## src/rtl/fb_pkg.sv

```systemverilog
// ============================================================================
//  Module      : fb_pkg
//  Description : Shared framebuffer constants, colour type and queue FSM states.
//                Optional macro FB_CLEAR_EN adds the CLEAR state.
//  Revision    : 1.0 - initial release
// ============================================================================
`default_nettype none

package fb_pkg;

    localparam int              FB_WIDTH     = 640;
    localparam int              FB_HEIGHT    = 400;
    localparam int              FB_ADDR_W    = 18;
    localparam logic [17:0]     FB_LAST_ADDR = 18'd255999;

    typedef logic [15:0] colour_t;

`ifdef FB_CLEAR_EN
    typedef enum logic [1:0] {
        IDLE  = 2'd0,
        DRAIN = 2'd1,
        CLEAR = 2'd2
    } state_t;
`else
    typedef enum logic [1:0] {
        IDLE  = 2'd0,
        DRAIN = 2'd1
    } state_t;
`endif

    // y*640 + x as two shifts and an add; row stride is fixed by the SRAM layout.
    function automatic logic [FB_ADDR_W-1:0] fb_linear_addr(
        input logic [9:0] x,
        input logic [9:0] y
    );
        logic [FB_ADDR_W-1:0] w_x;
        logic [FB_ADDR_W-1:0] w_y;
        w_x = {8'd0, x};
        w_y = {8'd0, y};
        return (w_y << 9) + (w_y << 7) + w_x;
    endfunction

endpackage

`default_nettype wire

```

## src/rtl/fb_sync_fifo.sv

```systemverilog
// ============================================================================
//  Module      : fb_sync_fifo
//  Description : Single-clock FIFO with registered full/empty flags and a
//                combinational head read. DEPTH must be a power of two >= 2.
//  Revision    : 1.0 - initial release
// ============================================================================
`default_nettype none

module fb_sync_fifo #(
    parameter int DEPTH = 16,
    parameter int WIDTH = 34
) (
    input  logic                     I_CLK,
    input  logic                     I_RST,
    input  logic                     I_PUSH,
    input  logic [WIDTH-1:0]         I_WDATA,
    input  logic                     I_POP,
    output logic [WIDTH-1:0]         O_RDATA,
    output logic                     O_FULL,
    output logic                     O_EMPTY,
    output logic [$clog2(DEPTH):0]   O_COUNT
);

    localparam int           c_aw    = $clog2(DEPTH);
    localparam logic [c_aw:0] c_depth = (c_aw+1)'(DEPTH);

    logic [WIDTH-1:0] r_mem [DEPTH];
    logic [c_aw-1:0]  r_wr_ptr;
    logic [c_aw-1:0]  r_rd_ptr;
    logic [c_aw:0]    r_count;
    logic             r_full;
    logic             r_empty;

    logic             w_do_push;
    logic             w_do_pop;
    logic [c_aw:0]    w_count_nxt;

    // Push is gated by the pre-edge full flag, so a same-cycle pop never
    // makes room for the push.
    assign w_do_push   = I_PUSH && !r_full;
    assign w_do_pop    = I_POP  && !r_empty;
    assign w_count_nxt = r_count + {{c_aw{1'b0}}, w_do_push} - {{c_aw{1'b0}}, w_do_pop};

    always_ff @(posedge I_CLK) begin
        if (w_do_push) begin
            r_mem[r_wr_ptr] <= I_WDATA;
        end
    end

    always_ff @(posedge I_CLK) begin
        if (I_RST) begin
            r_wr_ptr <= '0;
            r_rd_ptr <= '0;
            r_count  <= '0;
            r_full   <= 1'b0;
            r_empty  <= 1'b1;
        end else begin
            if (w_do_push) begin
                r_wr_ptr <= r_wr_ptr + 1'b1;
            end
            if (w_do_pop) begin
                r_rd_ptr <= r_rd_ptr + 1'b1;
            end
            r_count <= w_count_nxt;
            r_full  <= (w_count_nxt == c_depth);
            r_empty <= (w_count_nxt == '0);
        end
    end

    assign O_RDATA = r_mem[r_rd_ptr];
    assign O_FULL  = r_full;
    assign O_EMPTY = r_empty;
    assign O_COUNT = r_count;

endmodule

`default_nettype wire

```

## src/rtl/fb_write_queue.sv

```systemverilog
// ============================================================================
//  Module      : fb_write_queue
//  Description : Pixel write queue between draw engine and SRAM; drains only
//                while video is off. Macro FB_CLEAR_EN adds a full-screen fill.
//  Revision    : 1.0 - initial release
// ============================================================================
`default_nettype none

module fb_write_queue #(
    parameter int DEPTH     = 16,
    parameter int FB_WIDTH  = 640,
    parameter int FB_HEIGHT = 400
) (
    input  logic        I_CLK,
    input  logic        I_RST,
    input  logic        I_VIDEO_ON,
    input  logic        I_PIX_VALID,
    output logic        O_PIX_READY,
    input  logic [9:0]  I_PIX_X,
    input  logic [9:0]  I_PIX_Y,
    input  logic [15:0] I_PIX_COLOR,
    output logic [17:0] O_GPU_ADDR,
    output logic [15:0] O_GPU_DATA,
    output logic        O_GPU_WRITE,
    output logic        O_GPU_READ,
    output logic        O_EMPTY,
    output logic        O_FULL,
    output logic [15:0] O_DROP_CNT
`ifdef FB_CLEAR_EN
    ,
    input  logic        I_CLEAR_REQ,
    input  logic [15:0] I_CLEAR_COLOR,
    output logic        O_CLEAR_BUSY
`endif
);

    import fb_pkg::*;

    localparam logic [9:0] c_x_lim = 10'(FB_WIDTH);
    localparam logic [9:0] c_y_lim = 10'(FB_HEIGHT);
    localparam int         c_cw    = $clog2(DEPTH) + 1;

    state_t                 r_state;
    logic [FB_ADDR_W-1:0]   r_addr;
    colour_t                r_data;
    logic                   r_write;
    logic [15:0]            r_drop;

    logic                   w_full;
    logic                   w_empty;
    logic [c_cw-1:0]        w_count;
    logic [FB_ADDR_W+15:0]  w_rdata;
    logic                   w_in_range;
    logic                   w_accept;
    logic                   w_push;
    logic                   w_drop;
    logic                   w_pop;
    logic                   w_last;

`ifdef FB_CLEAR_EN
    logic                   r_clr_pend;
    colour_t                r_clr_color;
    logic [FB_ADDR_W-1:0]   r_clr_addr;

    assign O_PIX_READY  = !w_full && (r_state != CLEAR);
    assign O_CLEAR_BUSY = r_clr_pend || (r_state == CLEAR);
`else
    assign O_PIX_READY  = !w_full;
`endif

    assign w_in_range = (I_PIX_X < c_x_lim) && (I_PIX_Y < c_y_lim);
    assign w_accept   = I_PIX_VALID && O_PIX_READY;
    assign w_push     = w_accept && w_in_range;
    assign w_drop     = w_accept && !w_in_range;

    // Pops are launched from IDLE too, giving the one-cycle accept-to-write path.
    assign w_pop  = ((r_state == IDLE) || (r_state == DRAIN)) && !I_VIDEO_ON && !w_empty;
    assign w_last = (w_count == c_cw'(1)) && !w_push;

    fb_sync_fifo #(
        .DEPTH (DEPTH),
        .WIDTH (FB_ADDR_W + 16)
    ) u_fifo (
        .I_CLK   (I_CLK),
        .I_RST   (I_RST),
        .I_PUSH  (w_push),
        .I_WDATA ({fb_linear_addr(I_PIX_X, I_PIX_Y), I_PIX_COLOR}),
        .I_POP   (w_pop),
        .O_RDATA (w_rdata),
        .O_FULL  (w_full),
        .O_EMPTY (w_empty),
        .O_COUNT (w_count)
    );

    always_ff @(posedge I_CLK) begin
        if (I_RST) begin
            r_state <= IDLE;
            r_addr  <= '0;
            r_data  <= '0;
            r_write <= 1'b0;
            r_drop  <= '0;
`ifdef FB_CLEAR_EN
            r_clr_pend  <= 1'b0;
            r_clr_color <= '0;
            r_clr_addr  <= '0;
`endif
        end else begin
            r_write <= 1'b0;

            if (w_drop && (r_drop != 16'hFFFF)) begin
                r_drop <= r_drop + 16'd1;
            end

            case (r_state)
                IDLE: begin
                    if (w_pop) begin
                        r_addr  <= w_rdata[FB_ADDR_W+15:16];
                        r_data  <= w_rdata[15:0];
                        r_write <= 1'b1;
                        if (!w_last) begin
                            r_state <= DRAIN;
                        end
                    end
`ifdef FB_CLEAR_EN
                    else if (r_clr_pend && w_empty) begin
                        r_state    <= CLEAR;
                        r_clr_pend <= 1'b0;
                        r_clr_addr <= '0;
                    end
`endif
                end
                DRAIN: begin
                    if (w_pop) begin
                        r_addr  <= w_rdata[FB_ADDR_W+15:16];
                        r_data  <= w_rdata[15:0];
                        r_write <= 1'b1;
                        if (w_last) begin
                            r_state <= IDLE;
                        end
                    end else begin
                        r_state <= IDLE;
                    end
                end
`ifdef FB_CLEAR_EN
                CLEAR: begin
                    // Video-on freezes r_clr_addr so the fill resumes in place.
                    if (!I_VIDEO_ON) begin
                        r_addr  <= r_clr_addr;
                        r_data  <= r_clr_color;
                        r_write <= 1'b1;
                        if (r_clr_addr == FB_LAST_ADDR) begin
                            r_state <= IDLE;
                        end else begin
                            r_clr_addr <= r_clr_addr + 18'd1;
                        end
                    end
                end
`endif
                default: r_state <= IDLE;
            endcase

`ifdef FB_CLEAR_EN
            if (I_CLEAR_REQ && !r_clr_pend && (r_state != CLEAR)) begin
                r_clr_pend  <= 1'b1;
                r_clr_color <= I_CLEAR_COLOR;
            end
`endif
        end
    end

    assign O_GPU_ADDR  = r_addr;
    assign O_GPU_DATA  = r_data;
    assign O_GPU_WRITE = r_write;
    assign O_GPU_READ  = 1'b0;
    assign O_EMPTY     = w_empty;
    assign O_FULL      = w_full;
    assign O_DROP_CNT  = r_drop;

endmodule

`default_nettype wire

```

## config.mk

```make
export PLATFORM = ihp-sg13g2
export DESIGN_NAME = fb_write_queue
export DESIGN_NICKNAME = d
export VERILOG_FILES = /design/src/rtl/fb_pkg.sv /design/src/rtl/fb_sync_fifo.sv /design/src/rtl/fb_write_queue.sv
export SDC_FILE = /design/constraint.sdc
export NUM_CORES = 1
export LEC_CHECK = 0
export ABC_AREA = 0
export ABC_CLOCK_PERIOD_IN_PS = 1500
export BUFFER_PORTS_ARGS = -buffer_cell sg13g2_buf_2
export CAP_MARGIN = 25
export CORE_AREA = 22 22 276 405
export CTS_BUF_LIST = sg13g2_buf_4 sg13g2_buf_8
export DETAILED_ROUTE_END_ITERATION = 12
export DIE_AREA = 0 0 298 427
export PLACE_DENSITY = 0.87
export SLEW_MARGIN = 5
export SYNTH_ARGS = -nofsm -noshare
export SYNTH_HDL_FRONTEND = slang
export SYNTH_SLANG_ARGS = --single-unit
```

## constraint.sdc

```tcl
create_clock -name I_CLK -period 1.5 [get_ports I_CLK]
set_clock_uncertainty 0.05 [all_clocks]
set_input_delay 0.15 -clock I_CLK [delete_from_list [all_inputs] [get_ports I_CLK]]
set_output_delay 0.15 -clock I_CLK [all_outputs]
set_load 0.02 [all_outputs]
```

# After elaboration in Yosys (flattened, before gate mapping)
# Memory sizes are Yosys's and may differ from the RTL's. A register that Yosys moved wholly into a read port is not among the register bits.
# Index checks and enable logic that the tools add are counted.
# classes
addsub	7
order_cmp	2
eq_ne	7
n_mux	8
bitwise_logic	1
n_reduce_logical	22
# ops
operator	n
$add A18 B10 Y18	1
$add A18 B17 Y18	1
$add A16 B1 Y16 const B	1
$ne A16 B16 Y1 const B	1
$logic_and A1 B1 Y1	10
$lt A10 B10 Y1 const B	1
$lt A10 B9 Y1 const B	1
$add A4 B1 Y4 const B	2
$mux W2	4
$add A5 B1 Y5	1
$eq A5 B1 Y1 const B	1
$eq A5 B5 Y1 const B	1
$logic_not A1 Y1	5
$logic_not A5 Y1	1
$sub A5 B1 Y5	1
$pmux W2 S2	1
$reduce_or A2 Y1	2
$mux W1	3
$ne A3 B3 Y1 const B	1
$reduce_and A3 Y1	1
$eq A2 B1 Y1 const B	1
$logic_not A2 Y1	1
$ne A2 B1 Y1 const B	1
$ne A2 B2 Y1 const B	1
3 further kinds	3
# totals
reg_bits	34
ram_bits	544
input_bits	40
output_inout_bits	55
elab_cells	56
n_memories	1
# memory_table
memory	words	word_bits	rd	rd_ports_with_merged_regs	write_ports	line_no	source
u_fifo.r_mem	16	34	1	1	1	fb_sync_fifo.sv:27	logic [WIDTH-1:0] r_mem [DEPTH];

# Depth between registers and ports, before layout
# Gate-level depths: netlist of the first run.
# logic_depth
word_depth	8
ltp_mapped	13
ltp_nobuf	7

# Modules after synthesis
# A second synthesis of the first run with hierarchy kept.
# unflattened
cells_unflattened	2018
hier_area_um2	53052.0
# by_module_without_submodules
mod	n_inst	cells_per_inst	area_per_inst_um2	seq_area_each_um2
fb_sync_fifo	1	1638	47469.4	27580.7
fb_write_queue	1	380	5582.6	2498.4

# Worst setup path before layout of the first run
# OpenSTA, ideal clock, no wires.
# synth_timing
path_kind	in2reg
startpoint	input port I_PIX_Y[4]
endpoint	memory u_fifo.r_mem[15][10]
setup_ps	122
arrival_ps	1418
required_time_ps	1328
slack_ps	-90
cell_stages	12
path_buffers	6
cell_sequence	buf_8 -> or3_1 -> a221oi_1 -> buf_4 -> and2_1 -> buf_8 -> nand3_1 -> buf_4 -> nor2_2 -> buf_8 -> buf_8 -> mux2_1
# synth_via
elab_chain_cells	6
# synth_lines
item	line_no	source
from (decl)	fb_write_queue.sv:20	input logic [9:0] I_PIX_Y,
$lt A10 B9 Y1	fb_write_queue.sv:71	assign w_in_range = (I_PIX_X < c_x_lim) && (I_PIX_Y < c_y_lim);
$logic_and A1 B1 Y1	fb_write_queue.sv:71	
$logic_and A1 B1 Y1	fb_write_queue.sv:73	assign w_push = w_accept && w_in_range;
$logic_and A1 B1 Y1	fb_sync_fifo.sv:40	assign w_do_push = I_PUSH && !r_full;
$mux W1	fb_sync_fifo.sv:45	if (w_do_push) begin
$mux W1 (not written as such)	fb_sync_fifo.sv:46	r_mem[r_wr_ptr] <= I_WDATA;
to (decl)	fb_sync_fifo.sv:27	
# Every way passes these cells.

# Worst setup path in the final report of the first run
# layout_timing
startpoint	input port I_PIX_Y[6]
endpoint	memory u_fifo.r_mem[2][22]
# The elaborated chain is that of the path after synthesis.

==> results of run 1 <==
-- sequential cells by signal, indices dropped and copies added, names as in the netlist --
name             cells
u_fifo.r_mem       544
O_GPU_ADDR          18
O_DROP_CNT          16
O_GPU_DATA          16
u_fifo.O_COUNT       5
u_fifo.r_rd_ptr      4
u_fifo.r_wr_ptr      4
O_GPU_WRITE          1
u_fifo.O_EMPTY       1
u_fifo.O_FULL        1
-- final cells by class --
class / count / share of cell area (%)
timing repair buffer: 565 / 12.07
multi-input combinational: 1329 / 31.39
inverter: 18 / 0.1508
clock inverter: 2 / 0.02514
sequential: 610 / 46.01
tie: 611 / 6.826
clock buffer: 97 / 3.522
-- timing repair --
action / CTS / global route
setup buffers: 5 / 19
endpoints found under the setup margin: 137 / 490
resized for setup: 28 / 42
hold endpoints to repair: 69 / 0
pin swaps: 6 / 13
hold buffers: 23 / 0
-- Yosys cell counts, types with 14 or more instances --
master / instances / area (um^2)
sg13g2_buf_1: 128 / 929.0
sg13g2_a21oi_1: 46 / 417.3
sg13g2_nand2_1: 272 / 1974
sg13g2_inv_1: 18 / 97.98
sg13g2_buf_8: 41 / 967.1
sg13g2_xnor2_1: 35 / 508.0
sg13g2_xor2_1: 17 / 246.8
sg13g2_buf_4: 44 / 638.7
sg13g2_nor2_1: 49 / 355.6
sg13g2_nand3_1: 36 / 326.6
sg13g2_and2_1: 14 / 127.0
sg13g2_nand2b_1: 15 / 136.1
sg13g2_mux4_1: 170 / 6477
sg13g2_buf_2: 47 / 426.4
sg13g2_dfrbpq_1: 610 / 29880
sg13g2_o21ai_1: 202 / 1833
sg13g2_mux2_1: 371 / 6731
sg13g2_or2_1: 14 / 127.0
sg13g2_nand3b_1: 14 / 177.8
-- where the power goes --
| part | internal (mW) | total [mW] | switching [mW] |
|---|---|---|---|
| sequential | 23.4 | 23.8 | 0.398 |
| clock | 4.77 | 8.79 | 4.03 |
| combinational | 3.25 | 5.53 | 2.28 |
-- how the worst max path moves through the flow --
stage          startpoint                   end  slack, ns  cells past startpoint
2_1_floorplan  I_PIX_Y[6]  u_fifo.r_mem[11][10]      -0.06                     12
3_3_place_gp   I_PIX_Y[5]   u_fifo.r_mem[14][8]      -0.47                      9
3_5_place_dp   I_PIX_Y[5]  u_fifo.r_mem[14][11]      -0.51                      9
4_1_cts        I_PIX_Y[6]   u_fifo.r_mem[2][22]      -0.04                      9
5_1_grt        I_PIX_Y[6]   u_fifo.r_mem[2][22]      -0.19                      9
6_report       I_PIX_Y[6]   u_fifo.r_mem[2][22]       -0.1                      9
-- cell families after synthesis --
logic type                after synthesis  share of synthesized area (%)
other                                   2                        0.02714
xor gates and xnor gates               52                          1.411
DFF                                   610                          55.87
and+or+nand+nor                       466                          7.114
muxes                                 541                          24.70
AOI/OAI and AO/OA                     270                          4.735
buffers and inverters                 283                          6.144
-- per-layer routing --
layer	part of all wire (%)	GRT usage (%)	vias to the layer above
Metal1	-	-	9965
Metal2	58	30.06	9743
Metal3	36	13.70	780
Metal4	5.4	0.7215	14
Metal5	0.23	0	-
-- stage by stage --
step	util (%)	setup WS [ns]
after floorplan	-	-0.06174
after CTS	66.47	-0.03916
after global routing	67.01	-0.1886
final	67.01	-0.09893
after global placement	63.45	-0.4689
after detailed placement	63.45	-0.5089
-- worst max-delay path, cell delays in order --
cell and delay [ns]:
sg13g2_buf_16 0.06, sg13g2_or3_1 0.16, sg13g2_a221oi_1 0.36, sg13g2_buf_8 0.17, sg13g2_nand2_2 0.13, sg13g2_nor4_1 0.26
sg13g2_buf_4 0.21, sg13g2_buf_4 0.12, sg13g2_mux2_1 0.16
-- placed cells by master (no fill, tap or decap), types with 2 or more instances in the layout --
master                instances
sg13g2_xor2_1                17
sg13g2_tiehi                610
sg13g2_nor4_1                 2
sg13g2_or2_2                  4
sg13g2_and2_1                14
sg13g2_or4_1                  2
sg13g2_buf_4                 56
sg13g2_a21o_1                 6
sg13g2_nand4_1                8
sg13g2_nand2b_1              14
sg13g2_buf_1                198
sg13g2_dfrbpq_1             609
sg13g2_xnor2_1               35
sg13g2_nand3_1               36
sg13g2_or2_1                 10
sg13g2_mux2_1               371
sg13g2_nor2_2                 9
sg13g2_buf_16                29
sg13g2_nand2_2                9
sg13g2_and3_1                 3
sg13g2_a221oi_1               7
sg13g2_a21oi_1               46
sg13g2_mux4_1               170
sg13g2_o21ai_1              202
sg13g2_nor4_2                 4
sg13g2_buf_8                204
sg13g2_a22oi_1                7
sg13g2_nor3_2                 3
sg13g2_dlygate4sd3_1         23
sg13g2_nand2_1              265
sg13g2_buf_2                152
sg13g2_nor3_1                 9
sg13g2_nand3b_1              14
sg13g2_inv_1                 19
sg13g2_nor2_1                45
sg13g2_nor2b_1                8
sg13g2_or3_1                  4
==> run_results.csv, run 1 <==
group,metric,value,unit
outcome,status,"complete, but fails checks",
outcome,failed_checks,"fanout limit, setup timing",
cts,root_buffer,"sg13g2_buf_8",
timing,fanout_violations,1,
flow_run,max_cap_viol_count,0,
power,post-layout-total-power,38.13,mW
cts,cts_sinks,610,
route,metal4_wl,5.763,mm
yosys,syn_area,53480,um^2
worst_setup_path,regToRegEndpoint,"O_DROP_CNT[10]",
grt,grt_overflow,0,
timing,fmaxAchievable,625.4,MHz
route,final_antenna_net_count,0,
placement,place_inst,3088,
timing,finalSetupViolCount,251,
timing,grt_setup_unrepaired,"yes",
timing,timing.final.max_slew_violations,0,
timing,max_slew.worst_pin.slew,0.3954,ns
floorplan,floorplan.tapcells,0,
worst_hold_path,hold_path.startpoint,"I_PIX_COLOR[14]",
worst_setup_path,criticalPathCategory,"in -> reg",
floorplan,floorplan.die.width,298,um
placement,dpl.hpwl,79.96,mm
floorplan,die_height,427,um
worst_setup_path,cp_data_arrival_time,1.78,ns
floorplan,core_area,96940,um^2
yosys,postSynth.topFlopCell,"sg13g2_dfrbpq_1",
route,drt_pass1_iterations,4,
route,drtIter0Drc,1357,
worst_setup_path,reg2reg_setup_slack,0.02,ns
final_layout,antennaDiodeCount,0,
cts,cts_buffers,94,
floorplan,num_rows,101,
timing,period_share,106.6,%
floorplan,floorplan.initialDensity,55.17,%
power,pwr_cell_area,586.9,nW/um^2
yosys,synth-warning-count,1,
power,vdd_drop_max,25070,uV
placement,gp_routability_congestion,0.5129,
grt,grt_pass1_wl,158.5,mm
final_layout,instances_no_fill,3232,
final_layout,finalNetCount,3269,
grt,grt_max_degree,17,
timing,worst_slack,-0.09893,ns
cts,clock_pin_transition_on_the_worst_setup_and_hold_timing_paths,0.03,ns
worst_setup_path,reg2regPathDepth,7,
floorplan,io_pins,95,
route,wl_metal2,62.43,mm
route,wl_metal3,38.34,mm
placement,number_of_buffer_cells_added_on_primary_ports,93,
grt,number_of_antenna_violations_at_the_first_check_in_global_routing,0,
worst_hold_path,hold_crit_endpoint,"u_fifo.r_mem[12][14]",
timing,hold_slack,0.1124,ns
worst_setup_path,crit_path_end_kind,"flip-flop",
final_layout,area.sequential,29890,um^2
worst_hold_path,worst_hold_path_type,"in -> reg",
yosys,synth_cells,2224,
cts,cts_tree,"done",
route,routed_wl,106.8,mm
final_layout,num-fill-cells,3913,
yosys,synth_seq_cells,610,
timing,post-route-min-period,1.599,ns
floorplan,design.die.area,127200,um^2
grt,grt_usage,10.67,%
worst_setup_path,cp-start-kind,"input port",
grt,grt_pass1_vias,20430,
timing,setup_total_negative_slack,-6.682,ns
worst_setup_path,path_max_fanout,8,
power,static_leakage_power,2540,nW
route,viasPerCell,6.343,
worst_hold_path,min_path_cells,3,
timing,worst_slew_margin,84.23,%
route,vias,20500,
worst_setup_path,regToRegStartpoint,"O_DROP_CNT[2]",
final_layout,fin_area,64960,um^2
cts,ctsHtreeMaxLevel,4,
yosys,synth.avg_cell_area,24.05,um^2
route,drc_errors,0,
cts,clock_latency,0.36,ns
yosys,ys_types,39,
placement,dpl_cell_area,61510,um^2
route,detail_route.wl_per_cell,33.04,um
worst_setup_path,timing.critical_path.required,1.68,ns
cts,largest_buffer_count_on_any_clock_path,3,
final_layout,drive_above_1_share,14.73,%
yosys,synth_sequential_area_ratio,55.87,%
final_layout,multi_input_comb_area,20390,um^2
timing,timing_hold_violations_final,0,
final_layout,areaGrowthSynthToFinish,21.45,%
Note: power is estimated with default switching activity, not from simulation.
==> run 2, diff against run 1 <==
--- a/config.mk
+++ b/config.mk
@@ -6,14 +6,14 @@
 export NUM_CORES = 1
 export LEC_CHECK = 0
 export ABC_AREA = 0
-export ABC_CLOCK_PERIOD_IN_PS = 1500
+export ABC_CLOCK_PERIOD_IN_PS = 2000
 export BUFFER_PORTS_ARGS = -buffer_cell sg13g2_buf_2
 export CAP_MARGIN = 25
-export CORE_AREA = 22 22 276 405
+export CORE_AREA = 22 22 271 398
 export CTS_BUF_LIST = sg13g2_buf_4 sg13g2_buf_8
 export DETAILED_ROUTE_END_ITERATION = 12
-export DIE_AREA = 0 0 298 427
-export PLACE_DENSITY = 0.87
+export DIE_AREA = 0 0 293 420
+export PLACE_DENSITY = 0.86
 export SLEW_MARGIN = 5
 export SYNTH_ARGS = -nofsm -noshare
 export SYNTH_HDL_FRONTEND = slang
==> constraint.sdc (replaced) <==
create_clock -name I_CLK -period 2 [get_ports I_CLK]
set_clock_uncertainty 0.05 [all_clocks]
set_input_delay 0.2 -clock I_CLK [delete_from_list [all_inputs] [get_ports I_CLK]]
set_output_delay 0.2 -clock I_CLK [all_outputs]
set_load 0.02 [all_outputs]
==> run 2 against run 1 <==
Compared with the run above: the flow finishes with violations (fanout limit); sequential power fell by 25%; largest power group unchanged; combinational power is 30% lower; critical endpoint is now u_fifo.r_mem[12][6]; final cell count down 3.0%.
==> run_results.csv, run 2 (synthesized netlist as in run 1, its figures left out) <==
group,metric,value,unit
final_layout,largest_register_ffs,544,
timing,post-route-min-period,1.752,ns
grt,grt_max_degree,17,
cts,clock_latency,0.36,ns
floorplan,floorplan.initialDensity,57.48,%
cts,cts_sinks,610,
placement,gp_routability_congestion,0.4998,
route,viasPerCell,6.273,
floorplan,floorplan.die.width,293,um
power,seq_power_share,63.2,%
route,drc_errors,0,
power,vdd_drop_max,5984,uV
grt,grt_overflow,0,
worst_setup_path,reg2reg_setup_slack,0.33,ns
cts,largest_buffer_count_on_any_clock_path,3,
final_layout,most-common-layout-cells,"610 x sg13g2_dfrbpq_1, 610 x sg13g2_tiehi, 371 x sg13g2_mux2_1",
flow_run,max_cap_viol_count,0,
route,drtIter0Drc,1172,
outcome,failed_checks,"fanout limit",
route,drt_pass1_iterations,5,
placement,place_ws,-0.1672,ns
final_layout,multi_input_comb_area,20300,um^2
worst_hold_path,hold_crit_endpoint,"u_fifo.r_mem[15][1]",
timing,timing_hold_violations_final,0,
timing,worst_slack,0.2478,ns
final_layout,area.sequential,29880,um^2
placement,dpl.hpwl,76.30,mm
power,pwr_cell_area,453.6,nW/um^2
final_layout,areaGrowthSynthToFinish,16.58,%
cts,clock_pin_transition_on_the_worst_setup_and_hold_timing_paths,0.03,ns
outcome,status,"complete, but fails checks",
final_layout,drive_above_1_share,11.74,%
power,power.net_switching,4.909,mW
timing,finalSetupViolCount,0,
power,netSwitchingFraction,17.36,%
timing,worst_slew_margin,77.71,%
timing,grt_setup_unrepaired,"no",
timing,period_share,87.61,%
route,vias,19660,
placement,number_of_buffer_cells_added_on_primary_ports,93,
floorplan,num_rows,99,
timing,max_slew.worst_pin.slew,0.5590,ns
worst_setup_path,regToRegEndpoint,"O_DROP_CNT[12]",
floorplan,io_pins,95,
timing,hold_slack,0.04975,ns
worst_setup_path,regToRegStartpoint,"O_DROP_CNT[1]",
worst_setup_path,cp-start-kind,"input port",
grt,number_of_antenna_violations_at_the_first_check_in_global_routing,1,
cts,root_buffer,"sg13g2_buf_8",
worst_setup_path,crit_path_end_kind,"flip-flop",
worst_setup_path,criticalPathCategory,"in -> reg",
route,detail_route.wl_per_cell,31.83,um
worst_hold_path,min_path_cells,2,
grt,grt_pass1_vias,20060,
final_layout,post-route-util,67.01,%
power,p_comb_share,13.6,%
final_layout,num-fill-cells,3937,
final_layout,finalNetCount,3172,
floorplan,die_height,420,um
worst_hold_path,worst_hold_path_type,"in -> reg",
cts,ctsHtreeMaxLevel,4,
floorplan,design.die.area,123100,um^2
power,static_leakage_power,2361,nW
power,power_frac_clock,23.2,%
timing,timing.final.max_slew_violations,0,
route,final_antenna_net_count,0,
cts,cts_buffers,94,
timing,fanout_violations,1,
worst_setup_path,reg2regPathDepth,7,
route,routed_wl,99.75,mm
cts,cts_tree,"done",
worst_setup_path,cp_data_arrival_time,1.94,ns
worst_setup_path,path_max_fanout,8,
grt,grt_usage,10.52,%
floorplan,core_area,93050,um^2
worst_hold_path,hold_path.startpoint,"I_PIX_COLOR[1]",
power,intPower,23.37,mW
floorplan,floorplan.tapcells,0,
final_layout,antennaDiodeCount,0,
grt,grt_pass1_wl,151.6,mm
timing,fmaxAchievable,570.7,MHz
final_layout,top_register,"u_fifo.r_mem",
worst_setup_path,timing.critical_path.required,2.18,ns
-- run 2: cell count changes in the layout (fill, tap and decap cells not counted), sizes merged --
cell	delta
inv	-1
buf	-93
dlygate4sd3	-4
-- run 2: worst max path at each step --
stage,start,to,slack (ns)
floorplan,I_PIX_Y[4],u_fifo.r_mem[15][10],0.36
global placement,I_PIX_Y[5],u_fifo.r_mem[12][9],-0.14
CTS,I_PIX_Y[5],u_fifo.r_mem[12][9],0.24
global route,I_PIX_Y[6],u_fifo.r_mem[12][8],0.14
detailed placement,I_PIX_Y[5],u_fifo.r_mem[12][9],-0.17
finish,I_PIX_Y[5],u_fifo.r_mem[12][6],0.25
-- run 2: power groups by stage --
stage / combinational [mW] / sequential (mW) / clock (mW)
floorplan: 3.05 / 17.9 / 0
global placement: 3.69 / 18.0 / 0
detailed placement: 3.79 / 18.0 / 0
CTS: 3.82 / 17.9 / 6.57
global route: 4.10 / 17.9 / 6.99
finish: 3.86 / 17.9 / 6.56
-- run 2: timing repair --
| item | CTS | global route |
|---|---|---|
| hold buffers | 19 | 0 |
| setup buffers | 0 | 0 |
| endpoints found under the hold margin | 49 | 0 |
| resized for setup | 0 | 0 |
-- run 2: final cells by class --
class,count,share of cell area (%)
tie cells,611,7.112
repair buffers,468,8.546
clock inverters,1,0.02910
clock buffers,97,3.669
flip-flops and latches,610,47.93
multi-input cells,1329,32.56
inverters,18,0.1571
-- run 2: worst max-delay path, stage by stage --
cell,delay (ns)
sg13g2_buf_2,0.08
sg13g2_or3_1,0.17
sg13g2_a221oi_1,0.28
sg13g2_buf_2,0.24
sg13g2_nand2_2,0.15
sg13g2_nor3_1,0.29
sg13g2_buf_4,0.23
sg13g2_buf_8,0.11
sg13g2_mux2_1,0.17
-- run 2: routing by layer --
metal	vias to the layer above	GRT usage (%)	wire length, um
Metal2	9273	29.03	57100
Metal4	4	0.3670	4503
Metal3	628	14.20	38110
Metal1	9754	-	-
Metal5	-	0	34
-- run 2: through the flow --
stage / setup TNS [ns] / power, mW / cell area, um^2 / cells
2_1_floorplan: 0 / 21.00 / 57900 / 2833
3_3_place_gp: -4.156 / 21.67 / 59740 / 3017
3_5_place_dp: -15.75 / 21.81 / 59740 / 3017
4_1_cts: 0 / 28.26 / 62350 / 3134
5_1_grt: 0 / 28.99 / 62350 / 3134
6_report: 0 / 28.28 / 62350 / 3134
